<file path="config.mk">
export PLATFORM = asap7
export DESIGN_NAME = otp_frame_serializer
export DESIGN_NICKNAME = d
export VERILOG_FILES = /design/src/rtl/otp_frame_serializer.sv
export SDC_FILE = /design/constraint.sdc
export NUM_CORES = 1
export LEC_CHECK = 0
export BUFFER_PORTS_ARGS = -buffer_cell BUFx3_ASAP7_75t_R
export CAP_MARGIN = 20
export CORE_UTILIZATION = 45
export CORNER = BC
export CTS_CLUSTER_SIZE = 30
export DETAILED_ROUTE_END_ITERATION = 10
export GPL_TIMING_DRIVEN = 0
export SLEW_MARGIN = 20
export SYNTH_ARGS = -nofsm -noshare
export SYNTH_HDL_FRONTEND = slang
export SYNTH_SLANG_ARGS = --single-unit
export TNS_END_PERCENT = 1
</file>
<file path="constraint.sdc">
# times in ps, capacitances in fF
create_clock -name clk -period 550 [get_ports clk]
set_input_delay 27.5 -clock clk [delete_from_list [all_inputs] [get_ports clk]]
set_output_delay 27.5 -clock clk [all_outputs]
set_load 2 [all_outputs]
</file>
<file path="src/rtl/otp_frame_serializer.sv">
// otp_frame_serializer: buffers {pad index, ciphertext byte} pairs and sends each as a UART-style frame on tx.
// Optional even-parity bit after the data bits is enabled by defining OTP_SER_PARITY_EN.
module otp_frame_serializer #(
    parameter int FIFO_DEPTH   = 4,
    parameter int CLKS_PER_BIT = 4
) (
    input  logic                          clk,
    input  logic                          rst_n,
    input  logic                          in_valid,
    input  logic [7:0]                    in_data,
    input  logic [2:0]                    in_index,
    output logic                          in_ready,
    output logic                          tx,
    output logic                          busy,
    output logic [$clog2(FIFO_DEPTH):0]   fifo_count,
    output logic                          overflow
);
    localparam int AW  = $clog2(FIFO_DEPTH);
    localparam int CW  = AW + 1;
    localparam int CCW = (CLKS_PER_BIT > 1) ? $clog2(CLKS_PER_BIT) : 1;

`ifdef OTP_SER_PARITY_EN
    typedef enum logic [2:0] {IDLE, START, INDEX, DATA, PARITY, STOP} state_t;
    logic parity;
`else
    typedef enum logic [2:0] {IDLE, START, INDEX, DATA, STOP} state_t;
`endif

    state_t          state;
    logic [10:0]     mem [FIFO_DEPTH];
    logic [AW-1:0]   wr_ptr;
    logic [AW-1:0]   rd_ptr;
    logic [CW-1:0]   count;
    logic [10:0]     sr;
    logic [10:0]     head;
    logic [CCW-1:0]  clk_cnt;
    logic [2:0]      bit_cnt;
    logic            full;
    logic            empty;
    logic            push;
    logic            pop;
    logic            bit_end;

    // Entries are stored {data, index} so the index bits shift out first.
    assign head       = mem[rd_ptr];
    assign full       = count == CW'(FIFO_DEPTH);
    assign empty      = count == '0;
    assign in_ready   = !full;
    assign push       = in_valid && !full;
    assign bit_end    = clk_cnt == CCW'(CLKS_PER_BIT - 1);
    assign pop        = !empty && (state == IDLE || (state == STOP && bit_end));
    assign fifo_count = count;

    always_ff @(posedge clk) begin
        if (push) mem[wr_ptr] <= {in_data, in_index};
    end

    always_ff @(posedge clk) begin
        if (!rst_n) begin
            wr_ptr   <= '0;
            rd_ptr   <= '0;
            count    <= '0;
            overflow <= 1'b0;
        end else begin
            if (push) wr_ptr <= wr_ptr + AW'(1);
            if (pop) rd_ptr <= rd_ptr + AW'(1);
            count <= (push && !pop) ? count + CW'(1) : (!push && pop) ? count - CW'(1) : count;
            if (in_valid && full) overflow <= 1'b1;
        end
    end

    always_ff @(posedge clk) begin
        if (!rst_n) begin
            state   <= IDLE;
            tx      <= 1'b1;
            busy    <= 1'b0;
            clk_cnt <= '0;
            bit_cnt <= '0;
            sr      <= '0;
`ifdef OTP_SER_PARITY_EN
            parity  <= 1'b0;
`endif
        end else if (state == IDLE) begin
            if (pop) begin
                sr      <= head;
                tx      <= 1'b0;
                busy    <= 1'b1;
                state   <= START;
                clk_cnt <= '0;
`ifdef OTP_SER_PARITY_EN
                parity  <= ^head;
`endif
            end
        end else if (!bit_end) begin
            clk_cnt <= clk_cnt + CCW'(1);
        end else begin
            clk_cnt <= '0;
            case (state)
                START: begin
                    tx      <= sr[0];
                    sr      <= {1'b0, sr[10:1]};
                    bit_cnt <= '0;
                    state   <= INDEX;
                end
                INDEX: begin
                    tx      <= sr[0];
                    sr      <= {1'b0, sr[10:1]};
                    bit_cnt <= (bit_cnt == 3'd2) ? 3'd0 : bit_cnt + 3'd1;
                    if (bit_cnt == 3'd2) state <= DATA;
                end
                DATA: begin
                    if (bit_cnt == 3'd7) begin
`ifdef OTP_SER_PARITY_EN
                        tx    <= parity;
                        state <= PARITY;
`else
                        tx    <= 1'b1;
                        state <= STOP;
`endif
                    end else begin
                        tx      <= sr[0];
                        sr      <= {1'b0, sr[10:1]};
                        bit_cnt <= bit_cnt + 3'd1;
                    end
                end
`ifdef OTP_SER_PARITY_EN
                PARITY: begin
                    tx    <= 1'b1;
                    state <= STOP;
                end
`endif
                STOP: begin
                    // Back-to-back frames: the next start bit follows the stop bit directly.
                    if (pop) begin
                        sr    <= head;
                        tx    <= 1'b0;
                        state <= START;
`ifdef OTP_SER_PARITY_EN
                        parity <= ^head;
`endif
                    end else begin
                        tx    <= 1'b1;
                        busy  <= 1'b0;
                        state <= IDLE;
                    end
                end
                default: begin
                    tx    <= 1'b1;
                    busy  <= 1'b0;
                    state <= IDLE;
                end
            endcase
        end
    end
endmodule
</file>
==> results of run 1 <==
==> area by class of cell <==
cell class / instances / share of cell area, %
flip-flops and latches: 75 / 36.8
clock buffers: 14 / 3.19
multi-input cells: 264 / 43.1
well taps: 78 / 3.83
clock inverters: 2 / 0.245
plain buffers: 30 / 4.78
inverters: 51 / 3.75
repair buffers: 31 / 4.29
==> power groups by stage <==
stage | Clock, uW | Combinational, uW | Sequential (uW)
final | 163 | 498 | 439
after global routing | 171 | 521 | 444
after CTS | 166 | 498 | 440
after detailed placement | 0 | 494 | 448
after global placement | 0 | 492 | 447
after floorplan | 0 | 438 | 443
==> state kept, by name, summed over array words and instances, names as in the netlist, named ones only <==
name	flops
bit_cnt	3
busy	1
clk_cnt	2
fifo_count	3
mem	44
overflow	1
rd_ptr	2
sr	11
state	3
tx	1
wr_ptr	2
==> how the worst min path moves through the flow <==
| stage | start | slack, ps | endpoint | cells past startpoint |
|---|---|---|---|---|
| floorplan | in_index[2] | 31 | mem[1][2] | 1 |
| finish | rst_n | 4 | fifo_count[2] | 3 |
| CTS | rst_n | 2 | fifo_count[2] | 3 |
| global placement | in_data[4] | 45 | mem[2][7] | 2 |
| detailed placement | in_data[4] | 45 | mem[0][7] | 2 |
| global route | rst_n | 1 | fifo_count[2] | 3 |
==> metrics by stage <==
stage | hold slack (ps) | util (%) | worst slack (ps) | area [sq um] | total power [uW]
after floorplan | 31.1 | - | 310 | 52.6 | 880
after global placement | 45.1 | 50.0 | 297 | 56.6 | 939
after detailed placement | 45.1 | 50.0 | 296 | 56.6 | 942
after CTS | 2.20 | 52.5 | 299 | 59.5 | 1100
after global routing | 1.03 | 52.5 | 288 | 59.5 | 1140
final | 3.57 | 52.5 | 299 | 59.5 | 1100
==> cells in the mapped netlist, types with 3 or more instances <==
master and count:
BUFx6f 7, AOI21x1 4, OA211x2 27, AND3x1 8, OR3x1 13, DFFHQNx1 75, NAND2x1 22, XNOR2x2 3
OA21x2 8, AND4x1 6, BUFx3 7, NOR2x1 61, INVx1 51, AO32x1 13, AND2x2 9, BUFx2 15
AO21x1 73, OR2x2 3
==> cell usage in the layout, fill, tap and decap left out, drive strengths merged <==
cell type	count
NOR2	61
AO21	73
OR2	3
NAND2	23
OA31	1
XNOR2	4
OR4	2
DFFHQN	75
OR3	13
OAI21	2
OA21	8
AO32	13
AND4	7
FA	1
NAND3	2
OA211	27
AOI21	4
BUF	75
INV	53
AND2	9
OR5	1
AND3	10
==> logic make-up after synthesis <==
family	synth area share, %
buf+inv	9.65
simple gates	22.8
fa+ha+maj	0.388
xor+xnor	1.25
compound gates	24.3
flops	41.6
==> worst min-delay path: cells and delay by family <==
family                 cells  cell delay [ps]
AOI/OAI and AO/OA          1               12
and+or+nand+nor            1               12
buffers and inverters      1               12
==> per-layer routing <==
metal / track usage, % / part of all wire [%] / vias to the layer above
M1: - / - / 1489
M2: 18.6 / 44 / 2018
M3: 15.1 / 48 / 156
M4: 1.92 / 6.2 / 25
M5: 2.61 / 2.1 / 0
M6: 0 / 0 / 0
M7: 0 / 0 / -
==> flow_metrics.env, run 1 <==
export IMPL_arrival_ps=291
export IMPL_r2r_end="fifo_count[2]"
export IMPL_cts_resized_gates=0
export IMPL_tns_ps=0
export IMPL_clock_fmax_ghz=3.99
export IMPL_synth_top_cell_area_share_pct=41.6
export IMPL_setup_viol=0
export IMPL_syn_avg_cell_area_sq_um=0.125
export IMPL_netlist_instances=420
export IMPL_clockBufferDepth=2
export IMPL_power_frac_seq_pct=39.9
export IMPL_die_width_um=12.8
export IMPL_io_buffers=20
export IMPL_p_sw_share_pct=33.5
export IMPL_cap_violations=0
export IMPL_dpl_hpwl_um=690
export IMPL_via_per_inst=6.77
export IMPL_syn_area_sq_um=52.6
export IMPL_cp_num_buf_inv=3
export IMPL_dp_cells=518
export IMPL_timing_rr_start="fifo_count[0]"
export IMPL_drt_pass1_iterations=4
export IMPL_crit_fanout=10
export IMPL_crit_chain="NAND3x2, OA211x2, BUFx6f, BUFx6f, NOR2x1, FAx1, INVx1, NAND3x1, AND4x1, AO21x1"
export IMPL_net_switching_power_uw=368
export IMPL_crit_start="fifo_count[0]"
export IMPL_critical_path_top_delay_family="simple AND/OR/NAND/NOR gates"
export IMPL_p_per_area_nw_per_um2=18500
export IMPL_hold_class="in -> reg"
export IMPL_yosysWarnings=1
export IMPL_hold_viol=0
export IMPL_grt_ovfl_total=0
export IMPL_drive_gt1_share_pct=28.5
export IMPL_cts_made_buffers=9
export IMPL_ys_ff_latch=75
export IMPL_drcViolationCount=0
export IMPL_clock_latency_ps=48
export IMPL_synthToLayoutAreaGrowth_pct=13.1
export IMPL_cts_tree="done"
export IMPL_track_usage_pct=7.82
export IMPL_async_flop_share_pct=0
export IMPL_htreeDepth=3
export IMPL_ff2ff_setup_slack_ps=299
export IMPL_synth_top_flop_cell="DFFHQNx1"
export IMPL_intPower_uw=732
export IMPL_dieArea_sq_um=164
export IMPL_slew_headroom_pct=79.0
export IMPL_initial_utilization_pct=46.5
export IMPL_critPathMostFrequentCell="BUFx6f"
export IMPL_ys_top_cells_by_area="DFFHQNx1, AO21x1, NOR2x1"
export IMPL_required_ps=590
export IMPL_ir_drop_uv=6630
export IMPL_diodes=0
export IMPL_num_fill_cells=597
export IMPL_yosys_cell_types_count=30
export IMPL_first_global_vias=3320
export IMPL_dr_wl_m3_um=490
export IMPL_fin_crit_ps=251
export IMPL_die_h_um=12.8
export IMPL_wl_m4_um=63
export IMPL_drtIter0Drc=84
export IMPL_cts_setup_buffers=0
export IMPL_ant_nets=0
export IMPL_synth_fp_nets=435
export IMPL_totalWireLength_mm=1.02
export IMPL_p_clk_share_pct=14.8
export IMPL_stdcell_count=545
export IMPL_wl_per_cell_um=1.87
export IMPL_end_kind="flop"
export IMPL_p_comb_share_pct=45.2
export IMPL_cp_num_cells=10
export IMPL_gp_congestion=0.516
export IMPL_yosysSeqAreaShare_pct=41.6
export IMPL_vias=3688
export IMPL_root_buffer="BUFx4"
export IMPL_r2r_cells=10
export IMPL_crit_end="fifo_count[2]"
export IMPL_worst_pin_slew_ps=67.1
export IMPL_grt_max_degree=13
export IMPL_worstSetupPathType="reg -> reg"
export IMPL_rsz0062_at_grt="false"
export IMPL_slowest_delay_ps=63
export IMPL_post_route_period_util_pct=45.6
export IMPL_ios=21
export IMPL_worstSetupStartpointType="flop"
export IMPL_ff_latch_area_sq_um=21.9
export IMPL_multiInputGateArea_sq_um=25.6
export IMPL_layout_nets=477
export IMPL_crit_slowest_cell="DFFHQNx1"
export IMPL_cts_sinks=75
export IMPL_grt_pass1_wl_mm=1.61
export IMPL_finalClockSkew_ps=3.60
export IMPL_clk_pin_slew_ps=19
export IMPL_slew_violations=0
export IMPL_yosys_area_top_type="DFFHQNx1"
export IMPL_core_sq_um=113
export IMPL_status="complete, no violations"
export IMPL_row_count=39
export IMPL_drt_m2_wl_um=446
export IMPL_p_leak_uw=0.0368
export IMPL_hold_buffers=11
(Power assumes the default switching activity.)
==> run 2, diff against run 1 <==
clock period = 260 ps   (was 550 ps; I/O delays follow)
==> run 2 against run 1 <==
Net effect:
- critical path depth increased by 1
- sequential power up 110%
- largest cell class unchanged
- final cell count is 2.6% higher
- final area up 1.7%
- clock skew grew 0.15 ps
- utilization grew 0.91 points
- count of clock-buffer cells in the layout unchanged
==> flow_metrics.env, run 2 (same netlist as run 1, synthesis figures left out) <==
export IMPL_p_per_area_nw_per_um2=38600
export IMPL_intPower_uw=1550
export IMPL_r2r_cells=11
export IMPL_crit_start="fifo_count[1]"
export IMPL_layout_nets=491
export IMPL_crit_fanout=10
export IMPL_ios=21
export IMPL_drcViolationCount=0
export IMPL_worst_pin_slew_ps=43.5
export IMPL_fin_crit_ps=247
export IMPL_grt_max_degree=13
export IMPL_core_sq_um=113
export IMPL_vias=3759
export IMPL_finalClockSkew_ps=3.75
export IMPL_cts_tree="done"
export IMPL_final_area_sq_um=60.5
export IMPL_p_clk_share_pct=14.8
export IMPL_worstSetupStartpointType="flop"
export IMPL_mostFrequentLayoutCells="DFFHQNx1, AO21x1, NOR2x1"
export IMPL_die_h_um=12.8
export IMPL_regMostFlops="mem"
export IMPL_initial_utilization_pct=46.5
export IMPL_dpl_hpwl_um=690
export IMPL_clk_pin_slew_ps=19
export IMPL_final_common_cell="DFFHQNx1"
export IMPL_hold_viol=0
export IMPL_cts_made_buffers=9
export IMPL_rsz0062_at_grt="false"
export IMPL_min_path_cells=4
export IMPL_grt_ovfl_total=0
export IMPL_ant_nets=0
export IMPL_r2r_end="fifo_count[2]"
export IMPL_wl_per_cell_um=1.84
export IMPL_required_ps=302
export IMPL_p_sw_share_pct=33.5
export IMPL_first_global_vias=3364
export IMPL_num_fill_cells=602
export IMPL_p_comb_share_pct=45.4
export IMPL_largest_reg_flops=44
export IMPL_diodes=0
export IMPL_ir_drop_uv=14000
export IMPL_clockBufferDepth=2
export IMPL_arrival_ps=288
export IMPL_drt_pass1_iterations=4
export IMPL_whs_endpoint="mem[1][9]"
export IMPL_top_regs="mem: 44 flops, sr: 11 flops"
export IMPL_cts_sinks=75
export IMPL_htreeDepth=3
export IMPL_slew_violations=0
export IMPL_die_width_um=12.8
export IMPL_p_leak_uw=0.0375
export IMPL_slew_headroom_pct=86.4
export IMPL_dieArea_sq_um=164
export IMPL_drtIter0Drc=81
export IMPL_post_route_period_util_pct=94.9
export IMPL_gp_congestion=0.516
export IMPL_min_from="in_data[6]"
export IMPL_root_buffer="BUFx4"
export IMPL_totalWireLength_mm=1.03
export IMPL_io_buffers=20
export IMPL_status="complete, no violations"
export IMPL_ff2ff_setup_slack_ps=13
export IMPL_track_usage_pct=7.90
export IMPL_row_count=39
export IMPL_dpl_cell_area_sq_um=56.6
export IMPL_clock_latency_ps=48
export IMPL_end_kind="flop"
export IMPL_net_switching_power_uw=781
export IMPL_clock_fmax_ghz=4.05
export IMPL_drive_gt1_share_pct=30.8
export IMPL_hold_class="in -> reg"
export IMPL_setup_viol=0
export IMPL_synthToLayoutAreaGrowth_pct=15.0
export IMPL_via_per_inst=6.72
export IMPL_grt_pass1_wl_mm=1.63
export IMPL_timing_rr_start="fifo_count[1]"
export IMPL_worstSetupPathType="reg -> reg"
export IMPL_power_frac_seq_pct=39.8
export IMPL_tns_ps=0
export IMPL_cap_violations=0
==> run 2: area by class of cell <==
| cell class | count | area [sq um] | area share [%] |
|---|---|---|---|
| sequential | 75 | 21.9 | 36.2 |
| timing repair buffer | 45 | 3.57 | 5.91 |
| inverter | 51 | 2.23 | 3.69 |
| clock buffer | 14 | 1.90 | 3.13 |
| tap | 78 | 2.27 | 3.76 |
| clock inverter | 2 | 0.146 | 0.241 |
| buffer | 30 | 2.84 | 4.70 |
| multi-input combinational | 264 | 25.6 | 42.4 |
==> run 2: power by group through the flow <==
stage,clock network [uW],registers (uW),logic (uW)
3_5_place_dp,0,947,1050
3_3_place_gp,0,946,1040
6_report,345,930,1060
5_1_grt,362,941,1110
4_1_cts,350,930,1060
2_1_floorplan,0,936,926
==> run 2: per-layer routing <==
layer	vias to the layer above	global-route usage [%]	wire, um
M3	156	15.2	490
M6	0	0	0
M2	2059	18.8	451
M4	27	1.92	63
M1	1517	-	-
M5	0	2.66	25
M7	-	0	0
==> run 2: worst max-delay path by stage <==
| stage | slack (ps) | end | depth (start not counted) |
|---|---|---|---|
| global route | 6 | fifo_count[2] | 11 |
| global placement | 7 | fifo_count[2] | 10 |
| detailed placement | 6 | fifo_count[2] | 10 |
| floorplan | 20 | fifo_count[2] | 11 |
| finish | 13 | fifo_count[2] | 11 |
| CTS | 9 | fifo_count[2] | 10 |
==> run 2: repair_timing <==
| action | 4_1_cts | 5_1_grt |
|---|---|---|
| gates resized for setup | 0 | 1 |
| hold endpoints to repair | 47 | 0 |
| endpoints found under the setup margin | 0 | 1 |
| hold buffers | 25 | 0 |
| setup buffers | 0 | 0 |
==> run 2: critical path, stage by stage (launching register included) <==
cell and delay, ps:
DFFHQNx1 49, BUFx6f 20, NAND3x2 10, OA211x2 33, BUFx6f 17, BUFx6f 18, NOR2x1 11, FAx1 14
INVx1 15, OR3x1 16, AND4x1 23, AO21x1 12
==> run 2: through the flow <==
step / instances / hold WS [ps] / util (%) / setup slack (ps) / total power, uW
final: 559 / 3.31 / 53.5 / 13.2 / 2330
after global routing: 559 / 0.458 / 53.5 / 6.07 / 2410
after CTS: 559 / 1.88 / 53.4 / 8.64 / 2340
after detailed placement: 518 / 30.6 / 50.0 / 5.72 / 1990
after global placement: 518 / 30.6 / 50.0 / 7.25 / 1990
after floorplan: 420 / 16.6 / - / 20.2 / 1860
==> run 3, diff against run 2 <==
ABC_AREA = 1   (was default)
==> run 3 against run 2 <==
Net effect:
- clock skew down 0.94 ps
- power up 9.6%
- worst setup slack better by 20 ps
- sequential cell count unchanged
- sequential share of layout area down 1.3 points
- synthesized cell count up 1.4%
- non-clock buffer count down 11
- fmax up 8.6%
- global-route usage down 0.10 points
- utilization down 0.57 points
- critical path depth down 1
==> flow_metrics.env, run 3 <==
export IMPL_yosysWarnings=1
export IMPL_hold_class="in -> reg"
export IMPL_synth_compound_area_share_pct=29.8
export IMPL_status="complete, no violations"
export IMPL_grt_ovfl_total=0
export IMPL_yosys_area_top_type="DFFHQNx1"
export IMPL_largest_reg_flops=44
export IMPL_fin_crit_ps=227
export IMPL_slew_violations=0
export IMPL_synth_fp_nets=441
export IMPL_holdWs_ps=4.17
export IMPL_syn_area_sq_um=54.5
export IMPL_hold_viol=0
export IMPL_slew_headroom_pct=78.0
export IMPL_drcViolationCount=0
export IMPL_yosys_cell_types_count=27
export IMPL_top_regs="mem: 44 flops, sr: 11 flops"
export IMPL_p_per_area_nw_per_um2=40800
export IMPL_wl_per_cell_um=1.77
export IMPL_clockBufferDepth=2
export IMPL_row_count=40
export IMPL_totalWireLength_um=998
export IMPL_drive_gt1_share_pct=30.5
export IMPL_cts_sinks=75
export IMPL_synthToLayoutAreaGrowth_pct=14.9
export IMPL_die_h_um=13.0
export IMPL_cts_made_buffers=9
export IMPL_ys_top_cells_by_area="DFFHQNx1, NAND2x1, OA21x2"
export IMPL_worstSetupStartpointType="flop"
export IMPL_cap_violations=0
export IMPL_netlist_instances=426
export IMPL_required_ps=300
export IMPL_ys_ff_latch=75
export IMPL_dieArea_sq_um=169
export IMPL_ir_drop_uv=15500
export IMPL_arrival_ps=267
export IMPL_finalClockSkew_ps=2.81
export IMPL_root_buffer="BUFx4"
export IMPL_cts_setup_buffers=0
export IMPL_dpl_hpwl_um=687
export IMPL_drtIter0Drc=26
export IMPL_layout_nets=495
export IMPL_vias=3591
export IMPL_die_width_um=13.0
export IMPL_via_per_inst=6.36
export IMPL_clock_latency_ps=48
export IMPL_synthSimpleGateAreaFrac_pct=22.3
export IMPL_htreeDepth=3
export IMPL_gp_congestion=0.551
export IMPL_io_buffers=19
export IMPL_drt_pass1_iterations=2
export IMPL_mostFrequentLayoutCells="NAND2x1, DFFHQNx1, OA21x2"
export IMPL_setup_viol=0
export IMPL_synth_comb_area_leader="compound AO/OA/AOI/OAI gates"
export IMPL_ant_nets=0
export IMPL_clk_pin_slew_ps=19
export IMPL_worstSetupPathType="reg -> reg"
export IMPL_rsz0062_at_grt="false"
export IMPL_final_common_cell="NAND2x1"
export IMPL_post_route_period_util_pct=87.4
export IMPL_grt_pass1_wl_mm=1.62
export IMPL_first_global_vias=3337
export IMPL_grt_max_degree=14
export IMPL_core_sq_um=118
export IMPL_async_flop_share_pct=0
export IMPL_cts_tree="done"
export IMPL_p_leak_uw=0.0378
export IMPL_worst_pin_slew_ps=70.3
export IMPL_yosysMostFrequentCell="NAND2x1"
export IMPL_tns_ps=0
export IMPL_synth_top_cell_area_share_pct=40.1
export IMPL_end_kind="flop"
export IMPL_syn_avg_cell_area_sq_um=0.128
export IMPL_regMostFlops="mem"
export IMPL_synthTopCellsByCount="NAND2x1, DFFHQNx1, OA21x2, OAI21x1, NOR2x1"
export IMPL_yosysSeqAreaShare_pct=40.1
export IMPL_clock_fmax_ghz=4.40
export IMPL_synthXorXnorAreaFrac_pct=0.294
export IMPL_ios=21
export IMPL_crit_fanout=7
export IMPL_track_usage_pct=7.79
export IMPL_synth_top_flop_cell="DFFHQNx1"
export IMPL_initial_utilization_pct=46.0
export IMPL_diodes=0
export IMPL_synthAdderAreaFrac_pct=0.615
[run 3: cell types whose count changed after synthesis, moves of 27 or more]
cell     delta
AO21x1     -42
OA21x2     +42
NAND2x1    +62
OAI21x1    +37
AOI21x1    +27
[run 3: final cells by class]
class	count	area, sq um
Buffer	21	1.88
Clock inverter	3	0.248
Fill cell	638	55.8
Tap cell	80	2.33
Timing Repair Buffer	43	3.41
Inverter	39	1.84
Multi-Input combinational cell	291	28.9
Clock buffer	13	2.14
Sequential cell	75	21.9
[run 3: path summary, 6_finish.rpt]
check | start | endpoint | slack [ps] | depth (start not counted)
min | in_data[5] | mem[1][8] | 4 | 4
max reg2reg | fifo_count[0] | fifo_count[2] | 33 | 10
min reg2reg | busy | busy | 44 | 3
max | fifo_count[0] | fifo_count[2] | 33 | 10
[run 3: power breakdown]
part	switching (uW)	total [uW]	leakage (uW)	internal, uW
combinational	695	1240	0.0245	547
sequential	151	921	0.0112	771
clock	168	395	0.00209	227
total	1010	2560	0.0378	1540
[run 3: kinds of logic after synthesis]
| kind of cell | Yosys count |
|---|---|
| AO/OA/AOI/OAI | 153 |
| AND/OR/NAND/NOR | 135 |
| flip-flops | 75 |
| buffers and inverters | 60 |
| adder cells (fa/ha/maj) | 2 |
| XOR/XNOR | 1 |
[run 3: worst max-delay path: stages (launching register included)]
cell and delay, ps:
DFFHQNx1 59, AND2x2 28, AOI21x1 26, OAI21x1 17
INVx1 13, FAx1 19, INVx1 14, OAI21x1 10
NAND2x1 14, OAI21x1 9, NOR2x1 8
[run 3: through the flow]
stage	util (%)	setup slack, ps	instance area, sq um	cells	power (uW)
floorplan	-	40.4	54.5	426	2030
global placement	49.4	30.0	58.5	525	2170
detailed placement	49.4	27.7	58.5	525	2180
CTS	52.9	30.8	62.6	565	2570
global route	52.9	22.3	62.6	565	2660
finish	52.9	32.8	62.6	565	2560
[run 3: timing repair]
item	in CTS	in global routing
endpoints found under the hold margin	51	0
gates resized for setup	0	0
hold buffers	24	0
[run 3: per-layer routing]
metal	routed length [um]	share of wire, %	vias to the layer above	GRT usage (%)
M6	0	0	0	0
M3	452	45	135	14.1
M7	0	0	-	0
M2	445	45	1935	19.5
M1	-	-	1491	-
M5	28	2.8	0	2.74
M4	73	7.3	30	2.01
